### src/rtl/serial_addsub.sv
// Digit-serial adder/subtractor: DIGIT bits per clock through a ripple chain,
// with the carry held in a register between digits and a start/done handshake.
module serial_addsub #(
    parameter int WIDTH = 32,
    parameter int DIGIT = 4
) (
    input  logic             clk,
    input  logic             rst,
    input  logic             start,
    input  logic             sub,
    input  logic [WIDTH-1:0] a,
    input  logic [WIDTH-1:0] b,
    output logic             ready,
    output logic             busy,
    output logic             done,
    output logic [WIDTH-1:0] sum,
    output logic             cout,
    output logic             overflow,
    output logic             zero
);

    localparam int N  = WIDTH / DIGIT;
    localparam int CW = (N > 1) ? $clog2(N) : 1;
    localparam logic [CW-1:0] LAST = CW'(N - 1);

    typedef enum logic [0:0] {
        IDLE = 1'b0,
        RUN  = 1'b1
    } state_t;

    state_t                 state_r;
    state_t                 state_nx_s;
    logic [CW-1:0]          cnt_r;
    logic [WIDTH-1:0]       op_a_r;
    logic [WIDTH-1:0]       op_b_r;
    logic [WIDTH-1:0]       acc_r;
    logic                   carry_r;
    logic [WIDTH-1:0]       sum_r;
    logic                   cout_r;
    logic                   overflow_r;
    logic                   zero_r;
    logic                   done_r;

    logic [DIGIT-1:0]       dsum_s;
    logic                   cy_s;
    logic                   msb_cin_s;
    logic                   last_s;
    logic [WIDTH+DIGIT-1:0] acc_ext_s;
    logic [WIDTH+DIGIT-1:0] a_ext_s;
    logic [WIDTH+DIGIT-1:0] b_ext_s;
    logic [WIDTH-1:0]       acc_nx_s;

    // State register
    always_ff @(posedge clk or posedge rst) begin
        if (rst) begin
            state_r <= IDLE;
        end else begin
            state_r <= state_nx_s;
        end
    end

    // Next-state decode; the final digit is the cycle with cnt at N-1
    always_comb begin
        state_nx_s = state_r;
        last_s     = 1'b0;
        case (state_r)
            IDLE: begin
                if (start) begin
                    state_nx_s = RUN;
                end else begin
                    state_nx_s = IDLE;
                end
            end
            RUN: begin
                last_s = (cnt_r == LAST);
                if (cnt_r == LAST) begin
                    state_nx_s = IDLE;
                end else begin
                    state_nx_s = RUN;
                end
            end
            default: begin
                state_nx_s = IDLE;
            end
        endcase
    end

    // Full-adder chain over the low digit; msb_cin_s ends as the carry into the top cell
    always_comb begin
        dsum_s    = '0;
        cy_s      = carry_r;
        msb_cin_s = carry_r;
        for (int i = 0; i < DIGIT; i++) begin
            msb_cin_s = cy_s;
            dsum_s[i] = op_a_r[i] ^ op_b_r[i] ^ cy_s;
            cy_s      = (op_a_r[i] & op_b_r[i]) | (cy_s & (op_a_r[i] ^ op_b_r[i]));
        end
    end

    // Widened vectors let the shifts work even when DIGIT == WIDTH
    assign acc_ext_s = {dsum_s, acc_r};
    assign acc_nx_s  = acc_ext_s[WIDTH+DIGIT-1:DIGIT];
    assign a_ext_s   = {{DIGIT{1'b0}}, op_a_r};
    assign b_ext_s   = {{DIGIT{1'b0}}, op_b_r};

    // Operand latch, digit datapath and result registers
    always_ff @(posedge clk or posedge rst) begin
        if (rst) begin
            cnt_r      <= '0;
            op_a_r     <= '0;
            op_b_r     <= '0;
            acc_r      <= '0;
            carry_r    <= 1'b0;
            sum_r      <= '0;
            cout_r     <= 1'b0;
            overflow_r <= 1'b0;
            zero_r     <= 1'b0;
            done_r     <= 1'b0;
        end else begin
            done_r <= 1'b0;
            case (state_r)
                IDLE: begin
                    if (start) begin
                        op_a_r  <= a;
                        op_b_r  <= sub ? ~b : b;
                        carry_r <= sub;
                        acc_r   <= '0;
                        cnt_r   <= '0;
                    end
                end
                RUN: begin
                    op_a_r  <= a_ext_s[WIDTH+DIGIT-1:DIGIT];
                    op_b_r  <= b_ext_s[WIDTH+DIGIT-1:DIGIT];
                    carry_r <= cy_s;
                    acc_r   <= acc_nx_s;
                    cnt_r   <= cnt_r + CW'(1);
                    if (last_s) begin
                        sum_r      <= acc_nx_s;
                        cout_r     <= cy_s;
                        overflow_r <= msb_cin_s ^ cy_s;
                        zero_r     <= (acc_nx_s == '0);
                        done_r     <= 1'b1;
                    end
                end
                default: begin
                    cnt_r <= '0;
                end
            endcase
        end
    end

    assign ready    = (state_r == IDLE);
    assign busy     = (state_r != IDLE);
    assign done     = done_r;
    assign sum      = sum_r;
    assign cout     = cout_r;
    assign overflow = overflow_r;
    assign zero     = zero_r;

endmodule

### config.mk
export PLATFORM = asap7
export DESIGN_NAME = serial_addsub
export DESIGN_NICKNAME = d
export VERILOG_FILES = /design/src/rtl/serial_addsub.sv
export SDC_FILE = /design/constraint.sdc
export NUM_CORES = 1
export LEC_CHECK = 0
export ABC_AREA = 0
export BUFFER_PORTS_ARGS = -buffer_cell BUFx2_ASAP7_75t_R
export CORE_MARGIN = 1.5
export CORE_UTILIZATION = 50
export CORNER = BC
export CTS_BUF_LIST = BUFx8_ASAP7_75t_R BUFx16f_ASAP7_75t_R
export CTS_CLUSTER_DIAMETER = 30
export DETAILED_ROUTE_END_ITERATION = 8
export PLACE_DENSITY_LB_ADDON = 0.12
export REMOVE_ABC_BUFFERS = 1
export SLEW_MARGIN = 20
export SYNTH_ARGS = -nofsm -noshare
export SYNTH_HDL_FRONTEND = slang
export SYNTH_SLANG_ARGS = --single-unit
### constraint.sdc
# times in ps, capacitances in fF
create_clock -name clk -period 601 [get_ports clk]
set_input_delay 90.15 -clock clk [delete_from_list [all_inputs] [get_ports clk]]
set_output_delay 90.15 -clock clk [all_outputs]
set_load 2 [all_outputs]
==> results of run 1 <==
[final timing paths]
kind	start	end	slack, ps	cells after the start
hold / removal	op_a_r[15]	op_a_r[11]	34	1
setup reg to reg	op_b_r[0]	zero	288	10
setup / recovery	busy	busy	253	3
min in group asynchronous	rst	op_b_r[31]	50	2
hold reg to reg	op_a_r[15]	op_a_r[11]	34	1
max in group asynchronous	rst	op_b_r[2]	397	3
[cell families after synthesis]
| kind of cell | count (synthesis) | synth area share |
|---|---|---|
| xor gates and xnor gates | 35 | 0.0580 |
| AOI/OAI and AO/OA | 189 | 0.209 |
| other | 1 | 0.000442 |
| adders and majority gates | 4 | 0.00824 |
| DFF | 133 | 0.509 |
| and+or+nand+nor | 142 | 0.127 |
| buffers and inverters | 127 | 0.0877 |
[worst max-delay path: stages (launching register included)]
cell	delay, ps
DFFASRHQNx1_ASAP7_75t_R	41
BUFx6f_ASAP7_75t_R	39
INVx2_ASAP7_75t_R	71
BUFx2_ASAP7_75t_R	36
[per-stage QoR]
stage | cell area (um2) | power (mW) | utilization | std cells | worst slack, ps
2_1_floorplan | 99.6 | 1.20 | - | 714 | 74.1
3_3_place_gp | 111 | 1.30 | 0.573 | 925 | 296
3_5_place_dp | 111 | 1.31 | 0.573 | 925 | 292
4_1_cts | 118 | 1.76 | 0.608 | 957 | 247
5_1_grt | 118 | 1.82 | 0.608 | 957 | 154
6_report | 118 | 1.75 | 0.608 | 957 | 253
[report_power, final]
group	switching, mW	internal (mW)
clock network	0.162	0.292
registers	0.110	0.551
logic	0.326	0.313
total	0.598	1.16
[cell usage after synthesis, types with 5 or more instances]
| cell type | count |
|---|---|
| DFFASRHQNx1_ASAP7_75t_R | 133 |
| NAND2x1_ASAP7_75t_R | 99 |
| INVx1_ASAP7_75t_R | 75 |
| OA211x2_ASAP7_75t_R | 65 |
| OA21x2_ASAP7_75t_R | 35 |
| OAI21x1_ASAP7_75t_R | 30 |
| OR3x1_ASAP7_75t_R | 30 |
| AOI21x1_ASAP7_75t_R | 29 |
| AO21x1_ASAP7_75t_R | 27 |
| BUFx2_ASAP7_75t_R | 27 |
| XOR2x2_ASAP7_75t_R | 15 |
| BUFx3_ASAP7_75t_R | 12 |
| XNOR2x2_ASAP7_75t_R | 11 |
| XNOR2x1_ASAP7_75t_R | 9 |
| BUFx12f_ASAP7_75t_R | 6 |
| AND4x1_ASAP7_75t_R | 5 |
[area by class of cell]
cell class / count / area [um2] / share of cell area
Clock buffer: 21 / 6.01 / 0.0511
Clock inverter: 11 / 0.875 / 0.00744
Inverter: 78 / 3.54 / 0.0301
Multi-Input combinational cell: 370 / 39.9 / 0.339
Sequential cell: 133 / 50.4 / 0.429
Tap cell: 102 / 2.97 / 0.0253
Tie cell: 133 / 5.82 / 0.0495
Timing Repair Buffer: 109 / 8.08 / 0.0687
[per-layer routing]
metal / wire length [um] / share of wire
M2: 650 / 0.36
M5: 77 / 0.043
M7: 0 / 0
M6: 0 / 0
M3: 882 / 0.49
M4: 182 / 0.10
[state kept, by name, indices dropped and copies added (netlist names)]
name,count
op_b_r,32
cout,1
busy,1
cnt_r,3
zero,1
op_a_r,32
done,1
acc_r,28
carry_r,1
overflow,1
sum,32
==> results.cfg, run 1 <==
[sta]
final_hold_viol_count = 0
layout_worst_path_cycle_share = 0.579
max_freq_mhz = 2870
worst_pin_slew_ps = 223
final_period_minus_worst_setup_slack_ps = 348
fin_skew_ps = 4.91
rsz0062_at_grt = false
report.final.slew_viol_count = 0
finalSetupViolCount = 0
hold_slack_ps = 34.1
timing.max_slew.rel_slack = 0.305
finalSetupTns_ps = 0

[grt]
m4_track_demand_over_resource = 0.0328
grt.busiest_layer = M2
m2_usage = 0.164
vias_in_the_first_global_route = 5952
m3_usage = 0.151
grt.total_usage = 0.0758
sum_of_overflow_across_all_layers_after_global_routing = 0
pin_count_of_the_biggest_net_entering_global_routing = 100
global_route_wire_length_before_repair_um = 2870

[final_layout]
layout.cells.most_common_list = 133 x DFFASRHQNx1_ASAP7_75t_R, 133 x TIEHIx1_ASAP7_75t_R, 104 x BUFx2_ASAP7_75t_R, 99 x NAND2x1_ASAP7_75t_R, 74 x INVx1_ASAP7_75t_R
fillers = 1043
antennaDiodeCount = 0
layout-drive-gt1-share = 0.324
finish.net_count = 914
syn_to_final_growth_pct = 18.7

[status]
status = finished, final reports clean

[clock_network]
cts_setup_buffers = 0
ctsRootBufferMaster = BUFx8_ASAP7_75t_R
cts_resized = 0
insertion_delay_ps = 59
path_clk_slew_ps = 10
holdBufCountCts = 0
cts_num_sinks = 133
cts.path.max_buffers = 2
numCtsBuffers = 17
htree_num_levels = 4
cts_tree = built

[synthesis]
syn_area_um2 = 99.0
seq_area_frac_synth = 0.509
synth_warnings = 1
ys_dominant_reg_cell = DFFASRHQNx1_ASAP7_75t_R
syn-mean-instance-area_um2 = 0.157
synthTopCellsByArea = DFFASRHQNx1_ASAP7_75t_R 51%, NAND2x1_ASAP7_75t_R 8.7%, OA211x2_ASAP7_75t_R 7.7%, OA21x2_ASAP7_75t_R 3.6%, OAI21x1_ASAP7_75t_R 3.5%
synth_cell_type_count = 27
yosys_register_bits = 133
synth_largest_area_cell = DFFASRHQNx1_ASAP7_75t_R
syn-instance-count = 631
yosys.area.top_type_share = 0.509
synthArstFlopShare = 1.00

[floorplan]
ios = 106
design.die.area_um2 = 292
placement_rows = 51
dieWidth_um = 17.1
floorplan.core_area_um2 = 193
chipHeight_um = 17.1
floorplan.initialDensity = 0.512

[worst_setup_path]
timing.setup.critical_path_class = register to output port
cp_data_required_time_ps = 511
crit_path_start_kind = register
critPathArrivalTime_ps = 258
crit_path_max_fanout = 99
crit_path_end_kind = output port

[detailed_routing]
drtPass1Iterations = 4
routed-via-count = 6264
wl_per_cell_um = 1.87
finalWirelength_um = 1790
detail-route-antenna-nets = 0
detail_route.vias_per_cell = 6.55
iteration_0_drc_markers = 219
remaining_drc_errors = 0

[pwr]
worst_supply_voltage_drop_on_vdd_mv = 4.97
total_leakage_power_nw = 58.3
power_density_nw_per_um2 = 14900

[flow_run]
cap_violations = 0

[placed_design]
finalWeightedCongestion = 0.526
placement.io_buffers = 105
dp_hpwl_um = 1200

[worst_hold_path]
hold_class = register to register
(Power assumes the default switching activity.)
==> inputs of run 2 (changes only) <==
==> constraint.sdc (replaced) <==
# times in ps, capacitances in fF
create_clock -name clk -period 310 [get_ports clk]
set_input_delay 46.5 -clock clk [delete_from_list [all_inputs] [get_ports clk]]
set_output_delay 46.5 -clock clk [all_outputs]
set_load 2 [all_outputs]
==> run 2 against run 1 <==
- the run now ends with negative hold slack unresolved
- final area grew 0.78%
- die area did not move
- non-clock buffer count is 10 higher
- global-route usage rose by 0.27 points
- power grew 95%
- register-to-register slack got worse by 280 ps
- worst setup slack got worse by 240 ps
- highest routed layer unchanged
==> results.cfg, run 2 (synthesis gave the netlist of run 1 again) <==
[status]
status = complete, but fails checks
violations_in_the_final_reports = negative hold slack

[placed_design]
dp_hpwl_um = 1260
placement.io_buffers = 105
finalWeightedCongestion = 0.540
postPlaceCellArea_um2 = 112
post_place_setup_slack_ps = 11.2

[grt]
pin_count_of_the_biggest_net_entering_global_routing = 75
global_route_wire_length_before_repair_um = 2990
grt.total_usage = 0.0785
sum_of_overflow_across_all_layers_after_global_routing = 0
vias_in_the_first_global_route = 6266

[floorplan]
placement_rows = 51
floorplan.core_area_um2 = 193
ios = 106
design.die.area_um2 = 292
floorplan.initialDensity = 0.512
dieWidth_um = 17.1
chipHeight_um = 17.1

[clock_network]
holdBufCountCts = 0
insertion_delay_ps = 59
cts_setup_buffers = 0
path_clk_slew_ps = 10
htree_num_levels = 4
cts_tree = built
cts.path.max_buffers = 2
cts_resized = 0
cts_num_sinks = 133
numCtsBuffers = 17
ctsRootBufferMaster = BUFx8_ASAP7_75t_R

[sta]
fin_skew_ps = 4.64
setup_slack_ps = 8.80
report.final.slew_viol_count = 0
rsz0062_at_grt = false
layout_worst_path_cycle_share = 0.972
max_freq_mhz = 3320
worst_pin_slew_ps = 190
final_period_minus_worst_setup_slack_ps = 301
timing.max_slew.rel_slack = 0.406
finalSetupViolCount = 0
final_hold_viol_count = 2
hold_slack_ps = -3.48

[final_layout]
layout.cells.most_common_list = 133 x DFFASRHQNx1_ASAP7_75t_R, 133 x TIEHIx1_ASAP7_75t_R, 104 x BUFx2_ASAP7_75t_R, 99 x NAND2x1_ASAP7_75t_R, 75 x INVx1_ASAP7_75t_R
layout-drive-gt1-share = 0.330
final_design_area_no_fill_um2 = 119
finish.net_count = 924
syn_to_final_growth_pct = 19.7
antennaDiodeCount = 0

[worst_setup_path]
r2r-start = op_a_r[0]
timing.setup.critical_path_class = register to register
critical_path.most_common_cell = FAx1_ASAP7_75t_R
path_cells = FAx1, FAx1, INVx1, FAx1, INVx1, FAx1, AND4x1, AND5x1, AND4x1, AO21x2
crit_path_end_kind = register
critPathArrivalTime_ps = 342
crit_path_max_fanout = 3
timing.critical_path.slowest_cell_delay_ps = 49
worstSetupStartpoint = op_a_r[0]
critical-path-top-delay-family = adder cells
worst_path_max_delay_cell = DFFASRHQNx1_ASAP7_75t_R
crit_path_start_kind = register
path_buf_inv = 2
cp_data_required_time_ps = 351

[detailed_routing]
iteration_0_drc_markers = 264
wl_per_cell_um = 1.89
routed-via-count = 6460
finalWirelength_um = 1830
drtPass1Iterations = 4
detail_route.vias_per_cell = 6.69
remaining_drc_errors = 0
detail-route-antenna-nets = 0

[pwr]
combinationalPowerShare = 0.371
total_leakage_power_nw = 59.1
power_density_nw_per_um2 = 28900
power.switching_mw = 1.15
share_clk_of_total_power = 0.254
power.sequential.fraction = 0.374
p_int_mw = 2.27
worst_supply_voltage_drop_on_vdd_mv = 9.20
power.share.switching = 0.336

[flow_run]
cap_violations = 0

[worst_hold_path]
hold_class = input port to async pin
==> run 2: cell types whose count changed in the layout (fill, tap and decap cells not counted), sizes merged <==
| cell | delta |
|---|---|
| INV | -2 |
| BUF | +11 |
==> run 2: worst paths after layout <==
kind,endpoint,slack (ps),cells past startpoint
max in group asynchronous,busy,201,3
worst max register to register,zero,9,10
worst min register to register,op_a_r[10],35,1
worst max-delay path,zero,9,10
min in group clk,op_a_r[28],7,2
worst min-delay path,op_b_r[31],-3,2
==> run 2: worst register-to-register path, stage by stage, from the launching register on <==
cell                     delay (ps)
DFFASRHQNx1_ASAP7_75t_R          49
FAx1_ASAP7_75t_R                 29
FAx1_ASAP7_75t_R                 19
INVx1_ASAP7_75t_R                14
FAx1_ASAP7_75t_R                 20
INVx1_ASAP7_75t_R                16
FAx1_ASAP7_75t_R                 45
AND4x1_ASAP7_75t_R               26
AND5x1_ASAP7_75t_R               30
AND4x1_ASAP7_75t_R               22
AO21x2_ASAP7_75t_R               16
==> run 2: power groups by stage <==
| stage | Sequential, mW | Clock [mW] | Combinational, mW |
|---|---|---|---|
| after floorplan | 1.32 | 0 | 1.01 |
| after global placement | 1.29 | 0 | 1.25 |
| after detailed placement | 1.30 | 0 | 1.26 |
| after CTS | 1.29 | 0.877 | 1.27 |
| after global routing | 1.30 | 0.900 | 1.34 |
| final | 1.28 | 0.871 | 1.27 |
==> run 2: through the flow <==
| step | TNS (ps) | utilization | power, mW | hold WS (ps) | cells |
|---|---|---|---|---|---|
| global placement | 0 | 0.577 | 2.54 | 37.3 | 934 |
| detailed placement | 0 | 0.577 | 2.56 | 37.7 | 934 |
| finish | 0 | 0.613 | 3.43 | -3.48 | 966 |
| floorplan | -18685 | - | 2.32 | 36.6 | 714 |
| CTS | 0 | 0.613 | 3.43 | 5.35 | 965 |
| global route | 0 | 0.613 | 3.54 | 1.39 | 966 |
==> run 2: layout make-up <==
| class | instances | area [um2] |
|---|---|---|
| tap | 102 | 2.97 |
| fill | 1030 | 74.8 |
| clock inverter | 9 | 0.627 |
| multi-input combinational | 370 | 39.9 |
| tie | 133 | 5.82 |
| inverter | 78 | 3.54 |
| sequential | 133 | 50.4 |
| clock buffer | 22 | 6.18 |
| timing repair buffer | 119 | 9.07 |
==> run 2: routing by layer <==
| metal | wire length, um | global-route usage | part of all wire | vias to the layer above |
|---|---|---|---|---|
| M7 | 0 | 0 | 0 | - |
| M6 | 0 | 0 | 0 | 0 |
| M5 | 83 | 0.0286 | 0.045 | 0 |
| M4 | 176 | 0.0311 | 0.096 | 77 |
| M3 | 909 | 0.155 | 0.50 | 322 |
| M2 | 659 | 0.172 | 0.36 | 3688 |
| M1 | - | - | - | 2373 |
==> inputs of run 3 (changes only) <==
--- a/config.mk
+++ b/config.mk
@@ -7,8 +7,10 @@
 export LEC_CHECK = 0
 export ABC_AREA = 0
 export BUFFER_PORTS_ARGS = -buffer_cell BUFx2_ASAP7_75t_R
+export CELL_PAD_IN_SITES_DETAIL_PLACEMENT = 1
+export CELL_PAD_IN_SITES_GLOBAL_PLACEMENT = 2
 export CORE_MARGIN = 1.5
-export CORE_UTILIZATION = 50
+export CORE_UTILIZATION = 36
 export CORNER = BC
 export CTS_BUF_LIST = BUFx8_ASAP7_75t_R BUFx16f_ASAP7_75t_R
 export CTS_CLUSTER_DIAMETER = 30
==> run 3 against run 2 <==
- largest cell class unchanged
- the run now ends clean
- routed wire length increased by 13%
- largest power group unchanged
- global-route usage decreased by 1.2 points
- maximum frequency increased by 1.4%
==> results.cfg, run 3 (synthesis gave the netlist of run 1 again) <==
[status]
status = finished, final reports clean

[pwr]
power.switching_mw = 1.22
power.sequential.fraction = 0.372
total_leakage_power_nw = 59.5
worst_supply_voltage_drop_on_vdd_mv = 11.7
share_clk_of_total_power = 0.258
power.share.switching = 0.352
combinationalPowerShare = 0.370
p_int_mw = 2.24
power_density_nw_per_um2 = 28800

[sta]
max_freq_mhz = 3370
finalSetupTns_ps = 0
timing.max_slew.rel_slack = 0.515
worst_pin_slew_ps = 155
hold_slack_ps = 6.42
fin_skew_ps = 4.90
finalSetupViolCount = 0
setup_slack_ps = 13.0
final_period_minus_worst_setup_slack_ps = 297
layout_worst_path_cycle_share = 0.958
rsz0062_at_grt = false
final_hold_viol_count = 0
report.final.slew_viol_count = 0

[flow_run]
cap_violations = 0

[final_layout]
final_core_util = 0.449
multi_input_area_um2 = 39.9
layout-drive-gt1-share = 0.332
layout.cells.most_common_list = 133 x DFFASRHQNx1_ASAP7_75t_R, 133 x TIEHIx1_ASAP7_75t_R, 104 x BUFx2_ASAP7_75t_R, 99 x NAND2x1_ASAP7_75t_R, 74 x INVx1_ASAP7_75t_R
syn_to_final_growth_pct = 21.3
antennaDiodeCount = 0
finish.net_count = 924
fillers = 1666
final-seq-area_um2 = 50.4

[detailed_routing]
detail-route-antenna-nets = 0
highest_layer = M5
wl_m3_um = 1030
m4WireLength_um = 122
remaining_drc_errors = 0
drtPass1Iterations = 4
finalWirelength_um = 2060
wl_per_cell_um = 2.09
detail_route.vias_per_cell = 6.57
routed-via-count = 6469
iteration_0_drc_markers = 200
detail_route.wirelength.m2_um = 834

[grt]
vias_in_the_first_global_route = 6430
pin_count_of_the_biggest_net_entering_global_routing = 78
grt.total_usage = 0.0662
sum_of_overflow_across_all_layers_after_global_routing = 0
global_route_wire_length_before_repair_um = 3330

[clock_network]
insertion_delay_ps = 59
holdBufCountCts = 0
numCtsBuffers = 17
cts_tree = built
ctsRootBufferMaster = BUFx8_ASAP7_75t_R
cts_setup_buffers = 0
htree_num_levels = 4
cts.path.max_buffers = 2
cts_resized = 0
cts_num_sinks = 133
path_clk_slew_ps = 10

[worst_setup_path]
cp_data_required_time_ps = 353
r2r_slack_ps = 13
rr_worst_depth = 10
crit_path_max_fanout = 3
worstSetupStartpoint = op_b_r[0]
setup.worst_path.end = zero
timing.setup.critical_path_class = register to register
crit_path_start_kind = register
critPathArrivalTime_ps = 340
crit_path_end_kind = register
regToRegEndpoint = zero
r2r-start = op_b_r[0]

[floorplan]
chipHeight_um = 19.6
ios = 106
design.die.area_um2 = 384
placement_rows = 60
floorplan.core_area_um2 = 268
floorplan.initialDensity = 0.370
dieWidth_um = 19.6

[placed_design]
placement.io_buffers = 105
finalWeightedCongestion = 0.536
dp_hpwl_um = 1390
post_place_setup_slack_ps = 9.40

[worst_hold_path]
hold_class = input port to async pin
run 3: cell types whose count changed in the layout (fill, tap and decap cells not counted), moves of 2 or more:
cell	before	now
CKINVDCx5p33_ASAP7_75t_R	0	2
INVx3_ASAP7_75t_R	2	4
BUFx6f_ASAP7_75t_R	3	5
BUFx8_ASAP7_75t_R	6	2
CKINVDCx6p67_ASAP7_75t_R	0	2
INVx2_ASAP7_75t_R	6	2
BUFx3_ASAP7_75t_R	12	10
INVx5_ASAP7_75t_R	1	6
run 3: critical path: stages (launching register included):
cell and delay (ps):
DFFASRHQNx1_ASAP7_75t_R 50, FAx1_ASAP7_75t_R 28, FAx1_ASAP7_75t_R 19, INVx1_ASAP7_75t_R 13, FAx1_ASAP7_75t_R 19, INVx1_ASAP7_75t_R 16
FAx1_ASAP7_75t_R 45, AND4x1_ASAP7_75t_R 25, AND5x1_ASAP7_75t_R 30, AND4x1_ASAP7_75t_R 22, AO21x2_ASAP7_75t_R 15
run 3: per-stage QoR:
stage	cells	area, um2	power (mW)
after floorplan	714	99.6	2.32
after global placement	951	112	2.56
after detailed placement	951	112	2.58
after CTS	983	120	3.48
after global routing	985	120	3.59
final	985	120	3.46
run 3: layer usage:
metal  vias to the layer above  track usage
M3                         260        0.136
M4                          69       0.0207
M2                        3765        0.146
M7                           -            0
M5                           0       0.0211
M1                        2375            -
M6                           0            0
run 3: power by group through the flow:
stage	Sequential [mW]	Clock [mW]	Combinational, mW
2_1_floorplan	1.32	0	1.01
3_3_place_gp	1.30	0	1.26
3_5_place_dp	1.30	0	1.28
4_1_cts	1.29	0.901	1.28
5_1_grt	1.31	0.923	1.36
6_report	1.29	0.893	1.28
run 3: worst min path at each step:
stage | from | end | slack [ps] | depth (start not counted)
after floorplan | op_a_r[4] | op_a_r[0] | 37 | 1
after global placement | op_a_r[14] | op_a_r[10] | 37 | 1
after detailed placement | op_a_r[12] | op_a_r[8] | 38 | 1
after CTS | a[30] | op_a_r[30] | 5 | 2
after global routing | a[30] | op_a_r[30] | 3 | 2
final | rst | op_b_r[12] | 6 | 3
run 3: cell type report:
cell class | count | area share
Clock buffer | 18 | 0.0456
Clock inverter | 14 | 0.0188
Inverter | 78 | 0.0295
Multi-Input combinational cell | 370 | 0.332
Sequential cell | 133 | 0.420
Tap cell | 120 | 0.0291
Tie cell | 133 | 0.0484
Timing Repair Buffer | 119 | 0.0765
